File: config.mk
export PLATFORM = asap7
export DESIGN_NAME = sdram_port_arbiter
export DESIGN_NICKNAME = d
export VERILOG_FILES = /design/src/rtl/sdram_arb_pkg.sv /design/src/rtl/sdram_half_xfer.sv /design/src/rtl/sdram_port_arbiter.sv
export SDC_FILE = /design/constraint.sdc
export NUM_CORES = 1
export LEC_CHECK = 0
export ABC_AREA = 1
export ABC_CLOCK_PERIOD_IN_PS = 320
export BUFFER_PORTS_ARGS = -buffer_cell BUFx2_ASAP7_75t_R
export CAP_MARGIN = 10
export CORE_MARGIN = 1.2
export CORE_UTILIZATION = 44
export CORNER = TC
export CTS_BUF_LIST = BUFx4_ASAP7_75t_R BUFx8_ASAP7_75t_R
export CTS_CLUSTER_SIZE = 16
export DETAILED_ROUTE_END_ITERATION = 12
export GPL_TIMING_DRIVEN = 0
export PLACE_DENSITY = 0.72
export REMOVE_ABC_BUFFERS = 1
export SLEW_MARGIN = 30
export SYNTH_ARGS = -nofsm -noshare
export SYNTH_HDL_FRONTEND = slang
export SYNTH_SLANG_ARGS = --single-unit
File: constraint.sdc
# times in ps, capacitances in fF
create_clock -name clk -period 320 [get_ports clk]
set_input_delay 80 -clock clk [delete_from_list [all_inputs] [get_ports clk]]
set_output_delay 80 -clock clk [all_outputs]
set_load 0.5 [all_outputs]
File: src/rtl/sdram_arb_pkg.sv
// Shared types and constants for the two-port SDRAM arbiter.
package sdram_arb_pkg;

  localparam int unsigned NUM_REQ    = 2;
  localparam int unsigned ARB_ADDR_W = 23;
  localparam int unsigned WADDR_W    = ARB_ADDR_W - 2;

  localparam logic [2:0] ST_IDLE    = 3'd0;
  localparam logic [2:0] ST_WAIT_LO = 3'd1;
  localparam logic [2:0] ST_CAP_LO  = 3'd2;
  localparam logic [2:0] ST_WAIT_HI = 3'd3;
  localparam logic [2:0] ST_CAP_HI  = 3'd4;

  typedef enum logic [2:0] {
    ARB_IDLE    = ST_IDLE,
    ARB_WAIT_LO = ST_WAIT_LO,
    ARB_CAP_LO  = ST_CAP_LO,
    ARB_WAIT_HI = ST_WAIT_HI,
    ARB_CAP_HI  = ST_CAP_HI
  } arb_state_e;

  // Latched request; addr holds the 32-bit word address (byte lanes dropped).
  typedef struct packed {
    logic [WADDR_W-1:0] addr;
    logic [31:0]        wdata;
    logic [3:0]         wstrb;
    logic               id;
  } req_t;

  // Byte enables for one 16-bit half; reads always fetch both bytes.
  function automatic logic [1:0] half_ds(input logic [3:0] wstrb, input logic hi);
    logic [1:0] ds;
    ds = hi ? wstrb[3:2] : wstrb[1:0];
    if (wstrb == 4'b0000) ds = 2'b11;
    return ds;
  endfunction

endpackage

File: src/rtl/sdram_half_xfer.sv
// Toggle-handshake engine for one 16-bit SDRAM transaction at a time.
// Optional ack watchdog enabled by defining SDRAM_ARB_TIMEOUT_EN.
module sdram_half_xfer
  import sdram_arb_pkg::*;
#(
  parameter int unsigned TIMEOUT_CYCLES = 1024
) (
  input  logic clk,
  input  logic reset,
  input  logic start_i,
  input  logic wait_i,
  input  logic sd_req_ack_i,
  output logic sd_req_o,
  output logic done_c,
  output logic timeout_c,
  output logic timeout_err_o
);

  if (TIMEOUT_CYCLES < 2) begin : g_cfg_err
    $error("sdram_half_xfer: TIMEOUT_CYCLES must be at least 2");
  end

  logic req_q;
  logic match_c;

  assign match_c  = (req_q == sd_req_ack_i);
  assign done_c   = wait_i & match_c;
  assign sd_req_o = req_q;

  // Request toggle; reset and watchdog expiry resync to the ack so no request is left pending.
  always_ff @(posedge clk) begin
    if (reset) begin
      req_q <= sd_req_ack_i;
    end else if (start_i) begin
      req_q <= ~req_q;
    end else if (timeout_c) begin
      req_q <= sd_req_ack_i;
    end
  end

`ifdef SDRAM_ARB_TIMEOUT_EN
  localparam int unsigned CNT_W = $clog2(TIMEOUT_CYCLES + 1);

  logic [CNT_W-1:0] cnt_q;
  logic             err_q;

  assign timeout_c     = wait_i & ~match_c & (cnt_q == CNT_W'(TIMEOUT_CYCLES - 1));
  assign timeout_err_o = err_q;

  // Wait-cycle counter restarted on every toggle; sticky error flag.
  always_ff @(posedge clk) begin
    if (reset) begin
      cnt_q <= '0;
      err_q <= 1'b0;
    end else begin
      if (start_i) begin
        cnt_q <= '0;
      end else if (wait_i && !match_c) begin
        cnt_q <= cnt_q + CNT_W'(1);
      end
      if (timeout_c) err_q <= 1'b1;
    end
  end
`else
  assign timeout_c     = 1'b0;
  assign timeout_err_o = 1'b0;
`endif

endmodule

File: src/rtl/sdram_port_arbiter.sv
// Round-robin arbiter sharing the 16-bit toggle-handshake SDRAM channel between
// two 32-bit valid/ready requesters; each access is split into lo/hi halves.
// Build option: SDRAM_ARB_TIMEOUT_EN adds an ack watchdog with sticky timeout_err.
module sdram_port_arbiter
  import sdram_arb_pkg::*;
#(
  parameter int unsigned ADDR_W         = 23,
  parameter int unsigned TIMEOUT_CYCLES = 1024
) (
  input  logic              clk,
  input  logic              reset,
  input  logic              m0_valid,
  input  logic [ADDR_W-1:0] m0_addr,
  input  logic [31:0]       m0_wdata,
  input  logic [3:0]        m0_wstrb,
  output logic              m0_ready,
  output logic [31:0]       m0_rdata,
  input  logic              m1_valid,
  input  logic [ADDR_W-1:0] m1_addr,
  input  logic [31:0]       m1_wdata,
  input  logic [3:0]        m1_wstrb,
  output logic              m1_ready,
  output logic [31:0]       m1_rdata,
  output logic              sd_req,
  input  logic              sd_req_ack,
  output logic [ADDR_W-2:0] sd_addr,
  output logic              sd_we,
  output logic [1:0]        sd_ds,
  output logic [15:0]       sd_din,
  input  logic [15:0]       sd_dout,
  output logic              busy,
  output logic              timeout_err
);

  if (ADDR_W != ARB_ADDR_W) begin : g_cfg_err
    $error("sdram_port_arbiter: ADDR_W must match ARB_ADDR_W in sdram_arb_pkg");
  end

  arb_state_e          state_q, state_d;
  req_t                req_q, req_d;
  logic                rr_last_q, rr_last_d;
  logic [NUM_REQ-1:0]  ready_q, ready_d;
  logic [31:0]         rdata_q [NUM_REQ];
  logic [31:0]         rdata_d [NUM_REQ];
  logic [ADDR_W-2:0]   sd_addr_q, sd_addr_d;
  logic                sd_we_q, sd_we_d;
  logic [1:0]          sd_ds_q, sd_ds_d;
  logic [15:0]         sd_din_q, sd_din_d;
  logic                busy_q;

  logic                gnt_c;
  logic                gnt_id_c;
  req_t                sel_req_c;
  req_t                cur_c;
  logic                load_c;
  logic                hi_c;
  logic                wait_c;
  logic                done_c;
  logic                timeout_c;
  logic                unused_addr_lsbs;

  assign unused_addr_lsbs = ^{m0_addr[1:0], m1_addr[1:0]};

  // No grant while a ready pulse is out: the finishing requester still shows valid that cycle.
  assign gnt_c    = (m0_valid | m1_valid) & (ready_q == '0);
  assign gnt_id_c = m1_valid & (~m0_valid | ~rr_last_q);
  assign wait_c   = (state_q == ARB_WAIT_LO) | (state_q == ARB_WAIT_HI);

  // Mux the winning requester's fields.
  always_comb begin
    sel_req_c       = '0;
    sel_req_c.id    = gnt_id_c;
    sel_req_c.addr  = gnt_id_c ? m1_addr[ADDR_W-1:2] : m0_addr[ADDR_W-1:2];
    sel_req_c.wdata = gnt_id_c ? m1_wdata : m0_wdata;
    sel_req_c.wstrb = gnt_id_c ? m1_wstrb : m0_wstrb;
  end

  sdram_half_xfer #(
    .TIMEOUT_CYCLES (TIMEOUT_CYCLES)
  ) u_half_xfer (
    .clk           (clk),
    .reset         (reset),
    .start_i       (load_c),
    .wait_i        (wait_c),
    .sd_req_ack_i  (sd_req_ack),
    .sd_req_o      (sd_req),
    .done_c        (done_c),
    .timeout_c     (timeout_c),
    .timeout_err_o (timeout_err)
  );

  // Access sequencer: next state, half-word setup and ready/rdata updates.
  always_comb begin
    state_d   = state_q;
    req_d     = req_q;
    rr_last_d = rr_last_q;
    ready_d   = '0;
    rdata_d   = rdata_q;
    sd_addr_d = sd_addr_q;
    sd_we_d   = sd_we_q;
    sd_ds_d   = sd_ds_q;
    sd_din_d  = sd_din_q;
    cur_c     = req_q;
    load_c    = 1'b0;
    hi_c      = 1'b0;

    case (state_q)
      ARB_IDLE: begin
        if (gnt_c) begin
          cur_c     = sel_req_c;
          req_d     = sel_req_c;
          rr_last_d = gnt_id_c;
          load_c    = 1'b1;
          if ((sel_req_c.wstrb != 4'b0000) && (sel_req_c.wstrb[1:0] == 2'b00)) begin
            hi_c    = 1'b1;
            state_d = ARB_WAIT_HI;
          end else begin
            state_d = ARB_WAIT_LO;
          end
        end
      end
      ARB_WAIT_LO: begin
        if (timeout_c) begin
          ready_d[req_q.id] = 1'b1;
          rdata_d[req_q.id] = '0;
          state_d           = ARB_IDLE;
        end else if (done_c) begin
          if (req_q.wstrb == 4'b0000) begin
            state_d = ARB_CAP_LO;
          end else if (req_q.wstrb[3:2] == 2'b00) begin
            ready_d[req_q.id] = 1'b1;
            state_d           = ARB_IDLE;
          end else begin
            load_c  = 1'b1;
            hi_c    = 1'b1;
            state_d = ARB_WAIT_HI;
          end
        end
      end
      ARB_CAP_LO: begin
        rdata_d[req_q.id][15:0] = sd_dout;
        load_c                  = 1'b1;
        hi_c                    = 1'b1;
        state_d                 = ARB_WAIT_HI;
      end
      ARB_WAIT_HI: begin
        if (timeout_c) begin
          ready_d[req_q.id] = 1'b1;
          rdata_d[req_q.id] = '0;
          state_d           = ARB_IDLE;
        end else if (done_c) begin
          if (req_q.wstrb != 4'b0000) begin
            ready_d[req_q.id] = 1'b1;
            state_d           = ARB_IDLE;
          end else begin
            state_d = ARB_CAP_HI;
          end
        end
      end
      ARB_CAP_HI: begin
        rdata_d[req_q.id][31:16] = sd_dout;
        ready_d[req_q.id]        = 1'b1;
        state_d                  = ARB_IDLE;
      end
      default: begin
        state_d = ARB_IDLE;
      end
    endcase

    if (load_c) begin
      sd_addr_d = {cur_c.addr, hi_c};
      sd_we_d   = (cur_c.wstrb != 4'b0000);
      sd_ds_d   = half_ds(cur_c.wstrb, hi_c);
      sd_din_d  = hi_c ? cur_c.wdata[31:16] : cur_c.wdata[15:0];
    end
  end

  // State and registered outputs.
  always_ff @(posedge clk) begin
    if (reset) begin
      state_q   <= ARB_IDLE;
      req_q     <= '0;
      rr_last_q <= 1'b1;
      ready_q   <= '0;
      for (int i = 0; i < int'(NUM_REQ); i++) rdata_q[i] <= '0;
      sd_addr_q <= '0;
      sd_we_q   <= 1'b0;
      sd_ds_q   <= 2'b00;
      sd_din_q  <= 16'h0000;
      busy_q    <= 1'b0;
    end else begin
      state_q   <= state_d;
      req_q     <= req_d;
      rr_last_q <= rr_last_d;
      ready_q   <= ready_d;
      rdata_q   <= rdata_d;
      sd_addr_q <= sd_addr_d;
      sd_we_q   <= sd_we_d;
      sd_ds_q   <= sd_ds_d;
      sd_din_q  <= sd_din_d;
      busy_q    <= (state_d != ARB_IDLE);
    end
  end

  assign m0_ready = ready_q[0];
  assign m1_ready = ready_q[1];
  assign m0_rdata = rdata_q[0];
  assign m1_rdata = rdata_q[1];
  assign sd_addr  = sd_addr_q;
  assign sd_we    = sd_we_q;
  assign sd_ds    = sd_ds_q;
  assign sd_din   = sd_din_q;
  assign busy     = busy_q;

endmodule

==> results list, run 1 <==
- Of all nets on the critical path, the largest fanout is 59.
- Internal power of the cells: 1.869 mW
* Critical path type: reg2reg
- Distinct cell type count of the synthesized netlist: 25
* Number of I/O pins: 249
* Maximum vdd ir drop: 6241 uV
- Of the total power, the clock network draws 0.161.
- Number of global-route vias before repair: 8,447
- In this run the number of H-tree levels came out at 4.
- Clock latency on the worst-skew pair, taken at its later pin, is 82 ps.
- Antenna fix cells: 0
- CTS Root Cell: BUFx4_ASAP7_75t_R
* Die Footprint: 354.1 um2
- The signal on the critical path passes through BUFx3 -> INVx1 -> AO21x1 -> OA21x2 -> NAND2x2 -> BUFx6f -> CKINVDCx9p33 -> AO21x1 -> AOI21x1.
- Of the total power, combinational logic draws 0.508.
* Total routing usage reported by global routing: 0.09255
- Least-Margin Pin Slew: 115.9 ps
- The synthesized netlist occupies a cell area of 118.6 um2.
* Dpl hpwl: 2003 um
- Power density relative to cell area: 20,550 nW/um2
* Average cell area after synthesis: 0.1260 um2
- On the critical path, the stage with the largest delay is an instance of DFFHQNx1_ASAP7_75t_R.
* Die boundary height: 18.82 um
- In the routed design, unresolved DRC markers number 0.
- Number of synthesized register bits: 171
- Reg power frac: 0.331
- Number of synthesis warnings: 1
- The number of hold buffers added after CTS was 0.
- M3 wirelength from detailed routing: 1171 um
- In this run the standard cell core region covers 265.1 um2.
- Clk pin slew, worst setup/hold paths: 25 ps
* # clock sinks: 171
- Worst-case clock skew: 6.032 ps
- Largest net degree at the start of global routing: 71
- Routed M4 length: 321 um
* Highest attainable clock frequency: 3.104 GHz
- Status: finished with violations
- Total Nets Final: 1,343
* Final core utilization: 0.5703
- The number of hold violations in the final report was 0.
* Count of standard-cell rows: 60
* Leakage: 136.9 nW
* Post-detailed-routing wire length: 2725 um
* Final-report max-slew violation count: 0
* Buffer depth of the longest clock path: 2
- Average wire per standard cell: 2.038 um
- Using the TritonRoute via totals, the vias-per-cell ratio works out to 6.577.
- After global routing the overflow that remains totals 0.
* Kind of cell adding the most delay to the critical path: compound AO/OA/AOI/OAI gates
- CP arrival: 388 ps
- The checks that failed: negative setup slack.
* Crit path required time: 386 ps
- The worst setup path is launched from a register.
- Detailed routing inserted a total of 8,794 vias.
* Proportion of layout cells with a drive suffix above 1: 0.4035
- Psw: 1.238 mW
- Remaining antenna violation count: 0
- Number of detailed-route iterations in the first pass: 4
* Cell type with the highest occurrence count on the critical path: AO21x1_ASAP7_75t_R
* Final worst path period need: 322.2 ps
- Summing all non-filler instances in the final layout gives an area of 151.2 um2.
- CP Capture Type: register
- The detailed router put a total of 1091 um of wire on M2.
- For this run, the register share of the synthesized area comes to 0.4205.
- In this run the tightest slew margin relative to its limit is 0.6378.
- Buffers placed on the I/O ports in this run total 243.
- The number of buffers and inverters on the critical path is 4.
* TritonCTS clock tree: done
- Initial cell density of the core: 0.4474
- Setup repair after global routing could not meet its margin everywhere.
* Share of the clock period used by the worst path after layout: 1.007
- Placer's final routability congestion estimate: 0.5191
* Synthesized instance count: 941
* Max cap viols: 0
* Detailed Route Iter0 Violations: 165
- Setup slack on the critical path of the routed design comes to -2.167 ps.
- The first global-routing pass estimated 4306 um of wire.
- Number of buffers created by CTS: 17
* Final setup vio count: 2
- Placed cell area: 141.5 um2
* Overall die width: 18.82 um
- Of the total power, the share spent switching nets is 0.3984.
- The worst hold path belongs to the class in2reg.
* Area growth from synthesis to layout: 27.46%
* Delay of the slowest critical-path stage: 61 ps
## per-layer routing
metal / part of all wire / vias to the layer above / global-route usage
M1: - / 3567 / -
M2: 0.40 / 4605 / 0.2153
M3: 0.43 / 506 / 0.1612
M4: 0.12 / 116 / 0.04757
M5: 0.052 / 0 / 0.03411
M6: 0 / 0 / 0
M7: 0 / - / 0
## cell type report
| cell class | instances | area [um2] |
|---|---|---|
| Multi-Input combinational cell | 568 | 58.44 |
| Tap cell | 120 | 3.499 |
| Sequential cell | 171 | 49.88 |
| Clock inverter | 14 | 2.785 |
| Fill cell | 1412 | 113.9 |
| Tie cell | 1 | 0.04374 |
| Timing Repair Buffer | 310 | 27.13 |
| Inverter | 135 | 6.386 |
| Clock buffer | 18 | 3.003 |
## sequential cells by signal, summed over array words and instances, names as in the netlist
signal,flops
rr_last_q,1
req_q,58
m1_rdata,32
m0_rdata,32
u_half_xfer.sd_req_o,1
sd_addr,22
sd_din,16
busy,1
ready_q,2
sd_we,1
state_q,3
sd_ds,2
## synth_stat cells (all sizes together)
cell type	instances	area share
AND4	2	0.0017
DFFHQN	171	0.42
NOR3	1	0.0014
AND3	21	0.015
AOI21	114	0.11
AOI211	1	0.0015
TIELO	1	0.00037
OA211	19	0.019
AND2	64	0.047
OAI21	7	0.0069
OA21	39	0.034
AO21	76	0.056
NOR2	53	0.040
INV	135	0.050
BUF	66	0.043
OR3	1	0.00074
AOI22	32	0.039
NAND2	114	0.084
XOR2	2	0.0027
NAND3	1	0.0014
AO22	21	0.023
## cells in the final DEF (no fill, tap or decap), types with 3 or more instances in the layout
cell                      Yosys  layout
OA21x2_ASAP7_75t_R           39      39
BUFx2_ASAP7_75t_R            55     242
AND2x2_ASAP7_75t_R           64      64
AOI22x1_ASAP7_75t_R          32      32
BUFx4_ASAP7_75t_R             0       3
INVx2_ASAP7_75t_R             3       5
DFFHQNx1_ASAP7_75t_R        171     170
AND3x1_ASAP7_75t_R           21      19
INVx1_ASAP7_75t_R           132     128
BUFx6f_ASAP7_75t_R            3      30
BUFx12f_ASAP7_75t_R           0       6
INVx8_ASAP7_75t_R             0       3
AOI21x1_ASAP7_75t_R         114     114
AO21x1_ASAP7_75t_R           76      76
OA211x2_ASAP7_75t_R          19      19
NAND2x2_ASAP7_75t_R           0      11
INVx5_ASAP7_75t_R             0       4
BUFx3_ASAP7_75t_R             8      27
CKINVDCx6p67_ASAP7_75t_R      0       3
AO22x1_ASAP7_75t_R           21      21
NAND2x1_ASAP7_75t_R         114     103
NOR2x2_ASAP7_75t_R            1       4
OAI21x1_ASAP7_75t_R           7       7
BUFx8_ASAP7_75t_R             0      16
NOR2x1_ASAP7_75t_R           52      49
## kinds of logic (layout without fill, tap and decap cells)
kind of cell           count (synthesis)  after routing  synth area share
AO/OA/AOI/OAI                        309            309            0.2914
buffers and inverters                201            477           0.09356
flip-flops                           171            171            0.4205
XOR/XNOR                               2              2          0.002705
AND/OR/NAND/NOR                      257            257            0.1915
other                                  1              1         0.0003688
## worst paths after layout
| kind | start | cells after the start | slack, ps | end |
|---|---|---|---|---|
| hold / removal | sd_dout[8] | 2 | 23 | m1_rdata[24] |
| setup / recovery | state_q[1] | 9 | -2 | sd_din[0] |
| hold reg to reg | sd_din[0] | 2 | 66 | sd_din[0] |
| setup reg to reg | state_q[1] | 9 | -2 | sd_din[0] |
## per-stage QoR
step	total power [mW]	setup WS (ps)	hold slack (ps)	instances	TNS [ps]
6_report	3.106	-2.167	23.21	1337	-3.608
5_1_grt	3.233	-9.223	19.15	1337	-77.71
4_1_cts	3.101	-2.538	23.24	1331	-5.975
3_5_place_dp	2.550	-169.2	66.27	1282	-11180
3_3_place_gp	1.702	-1078	66.06	1238	-104670
2_1_floorplan	1.692	-829.6	64.31	875	-63352
## power groups by stage
stage	clock network [mW]	registers (mW)	logic, mW
3_5_place_dp	0	1.06	1.49
2_1_floorplan	0	0.943	0.749
5_1_grt	0.527	1.04	1.67
3_3_place_gp	0	0.892	0.810
6_report	0.500	1.03	1.58
4_1_cts	0.506	1.03	1.57
## repair_timing
action                     CTS  global route
setup endpoints to repair   98            37
resized for setup           18            20
setup buffers               23             7
pin swaps                   11            11
cloned                       1             0
Power figures use the tool's default switching activity.
==> run 2, diff against run 1 <==
Settings changed: SYNTH_HIERARCHICAL from default to 1, SYNTH_MINIMUM_KEEP_SIZE from default to 0.
==> results list, run 2 <==
- In this run, CTS created clock tree buffers numbering 17.
- The cell sitting at the root of the clock tree is a BUFx4_ASAP7_75t_R.
- The worst setup path is launched from a register.
- Area share of the leading cell type in the synthesized netlist: 0.4058
* Number of synthesis warnings: 33
* Top area cells in the synthesized netlist: DFFHQNx1_ASAP7_75t_R (41%), AOI21x1_ASAP7_75t_R (7.7%), OA21x2_ASAP7_75t_R (7.0%), AO21x1_ASAP7_75t_R (6.1%), NAND2x1_ASAP7_75t_R (5.8%)
* Distinct cell type count of the synthesized netlist: 24
- Total power of the final layout: 2.263 mW
- After legalization and detailed placement, the total HPWL measured 2166 um.
- Max cap viols: 0
- In this run the tool buffered the top-level ports with 243 buffer cells.
- Wire length of the first global-routing pass: 4479 um
* Initial cell density of the core: 0.4486
- Total Nets Final: 1,409
* Leading cell types by count after synthesis: DFFHQNx1_ASAP7_75t_R (171), INVx1_ASAP7_75t_R (157), AO21x1_ASAP7_75t_R (86), OA21x2_ASAP7_75t_R (84), NAND2x1_ASAP7_75t_R (82)
- Final Hold Vio Count: 0
- The die is 19.11 um wide.
* Remaining antenna violation count: 0
- Netlist Area Pre-Place: 122.9 um2
* Dominant cell by count in the synthesized netlist: DFFHQNx1_ASAP7_75t_R
* Highest attainable clock frequency: 3.186 GHz
- Each instance of the synthesized netlist takes up on average 0.1224 um2.
- For this run, the total global-route usage over all layers was measured as 0.09537.
- Synthesized-area fraction occupied by and/or/nand/nor cells: 0.1939
- Xor-xnor portion of the synthesized cell area: 0.002848
- Cell chain of the critical path: NAND2x2 -> NOR2x2 -> NAND2x2 -> BUFx12f -> AOI21x1 -> NAND2x1 -> OAI21x1 -> BUFx12 -> BUFx3 -> OR2x2 -> AOI21x1
- Delay of the slowest critical-path stage: 75 ps
- The H-tree was split into 4 levels.
* Portion of the post-synthesis area used by sequential elements: 0.4058
- CP Capture Type: register
- Synthesized instance count: 1,004
* Most flops, register: req_q
* Worst slew margin relative to its limit: 0.6840
* Register-to-register setup slack: 6 ps
- Entering global routing, the biggest net connects 37 pins.
- Worst-case clock skew: 6.368 ps
- Setup repair after global routing missed its margin: yes
- In the finished design, the share of the clock period the worst path needs comes to 0.9808.
- Compound-Gate Fraction of Synth Area: 0.2943
* Post-detailed-routing wire length: 2921 um
- Wire length on M2: 1187 um
* Antenna fix cells: 0
- The flow ran to the end, and the final reports show no timing, DRC or antenna violations.
* Final core utilization: 0.5725
* Proportion of layout cells with a drive suffix above 1: 0.4279
- Via density: 6.695
- Final worst path period need: 313.9 ps
- Power density relative to cell area: 14,430 nW/um2
- TritonCTS built the clock tree.
- Area growth from synthesis to layout: 27.63%
- Final setup vio count: 0
- After detailed placement, the total cell area comes to 145.6 um2.
- Die boundary height: 19.11 um
* Source-to-sink clock delay at the later pin of the worst-skew pair: 82 ps
- In the detailed route, the total length drawn on M4 is 359 um.
- Max Fanout on Critical Path: 9
* Share of synthesized registers carrying an async set or reset: 0
- Flip-flop count of the largest register, all copies and words added: 58
- # clock sinks: 171
- The highest metal layer carrying signal wires in the routed design is M5.
- The detailed router finished its first iteration with 157 violations.
* Post-route standard cell area excluding fillers: 156.8 um2
- Total Negative Setup Slacks: 0 ps
- By area, the combinational part of the netlist is dominated by compound AO/OA/AOI/OAI gates.
- After detailed routing, the number of remaining DRC violations is 0.
- Most common cell after layout, fill and taps aside: BUFx2_ASAP7_75t_R
- The path class of the tightest hold or removal check is in2reg.
- Number of synthesized register bits: 171
* Worst Hold Slack: 24.22 ps
- Placer's final routability congestion estimate: 0.5131
- For this design the static power due to leakage is 145.9 nW.
- The via count of the first global-routing pass is 8,745.
- The die covers 365.2 um2.
* Core outline area: 273.9 um2
- Most frequent cells in the layout: BUFx2_ASAP7_75t_R (242), DFFHQNx1_ASAP7_75t_R (169), INVx1_ASAP7_75t_R (152), AO21x1_ASAP7_75t_R (85), OA21x2_ASAP7_75t_R (84)
- Number of detailed-route iterations in the first pass: 3
- Least-Margin Pin Slew: 101.1 ps
- M3 wirelength from detailed routing: 1256 um
- Count of standard-cell rows: 61
- Crit path required time: 385 ps
* Worst path slowest cell: DFFHQNx2_ASAP7_75t_R
* Number of I/O pins: 249
- Maximum vdd ir drop: 5227 uV
- Buffer depth of the longest clock path: 2
* Adder-Cell Fraction of Synth Area: 0
- The most used flip-flop cell after synthesis is DFFHQNx1_ASAP7_75t_R.
- Clock-pin slew was measured on the worst setup and hold paths at 22 ps.
* Final-report max-slew violation count: 0
- Largest area contributor in the netlist: DFFHQNx1_ASAP7_75t_R
* CP arrival: 378 ps
* Overflow left after global routing: 0
* Average wire per standard cell: 2.079 um
- The critical path in this run is classified as reg2reg.
* Total via count in the routed design: 9,406
==> run 2: final timing paths <==
path | from | to | cells past startpoint
worst max register to register | state_q[0] | sd_din[4] | 11
worst min-delay path | sd_req_ack | u_half_xfer/sd_req_o | 3
worst max-delay path | state_q[0] | sd_din[4] | 11
worst min register to register | sd_din[14] | sd_din[14] | 2
==> run 2: area by class of cell <==
class	instances	area (um2)
multi-input cells	602	61.03
clock inverters	15	3.689
tie cells	2	0.08748
well taps	122	3.558
fillers	1457	117.1
repair inverters	1	0.08748
clock buffers	17	2.901
repair buffers	315	28.18
inverters	160	7.392
flip-flops and latches	171	49.91
==> run 2: routing by layer <==
layer | track usage | vias up
M4 | 0.04505 | 106
M3 | 0.1714 | 547
M2 | 0.2269 | 4996
M6 | 0 | 0
M5 | 0.02755 | 0
M7 | 0 | -
M1 | - | 3757
==> run 2: per-stage QoR <==
step / std cells / setup WS, ps
6_report: 1405 / 6.133
5_1_grt: 1405 / -2.584
4_1_cts: 1387 / 0.09681
3_5_place_dp: 1337 / -169.0
3_3_place_gp: 1299 / -877.7
2_1_floorplan: 934 / -623.9
==> run 2: logic make-up (layout without fill, tap and decap cells) <==
logic type / after synthesis / count (layout)
compound gates: 329 / 330
simple gates: 270 / 270
buf+inv: 231 / 508
flops: 171 / 171
xor+xnor: 2 / 2
other cells: 1 / 2
==> run 2: report_power, final <==
part | total [mW] | leakage [nW] | internal, mW | switching (mW)
Combinational | 0.899 | 101 | 0.423 | 0.475
Clock | 0.508 | 6.60 | 0.214 | 0.293
Sequential | 0.857 | 38.4 | 0.807 | 0.0500
Total | 2.26 | 146 | 1.44 | 0.819
==> run 2: critical path: cells and delay by family, from the launching register on <==
kind                   cells  cell delay [ps]
AO/OA/AOI/OAI              3               44
flip-flops                 1               75
buffers and inverters      3               77
AND/OR/NAND/NOR            5               97
==> run 2: repair_timing <==
action | 4_1_cts | 5_1_grt
resized for setup | 27 | 14
pin swaps | 8 | 9
setup endpoints to repair | 80 | 69
hold buffers | 0 | 0
gates cloned | 1 | 1
setup buffers | 21 | 19
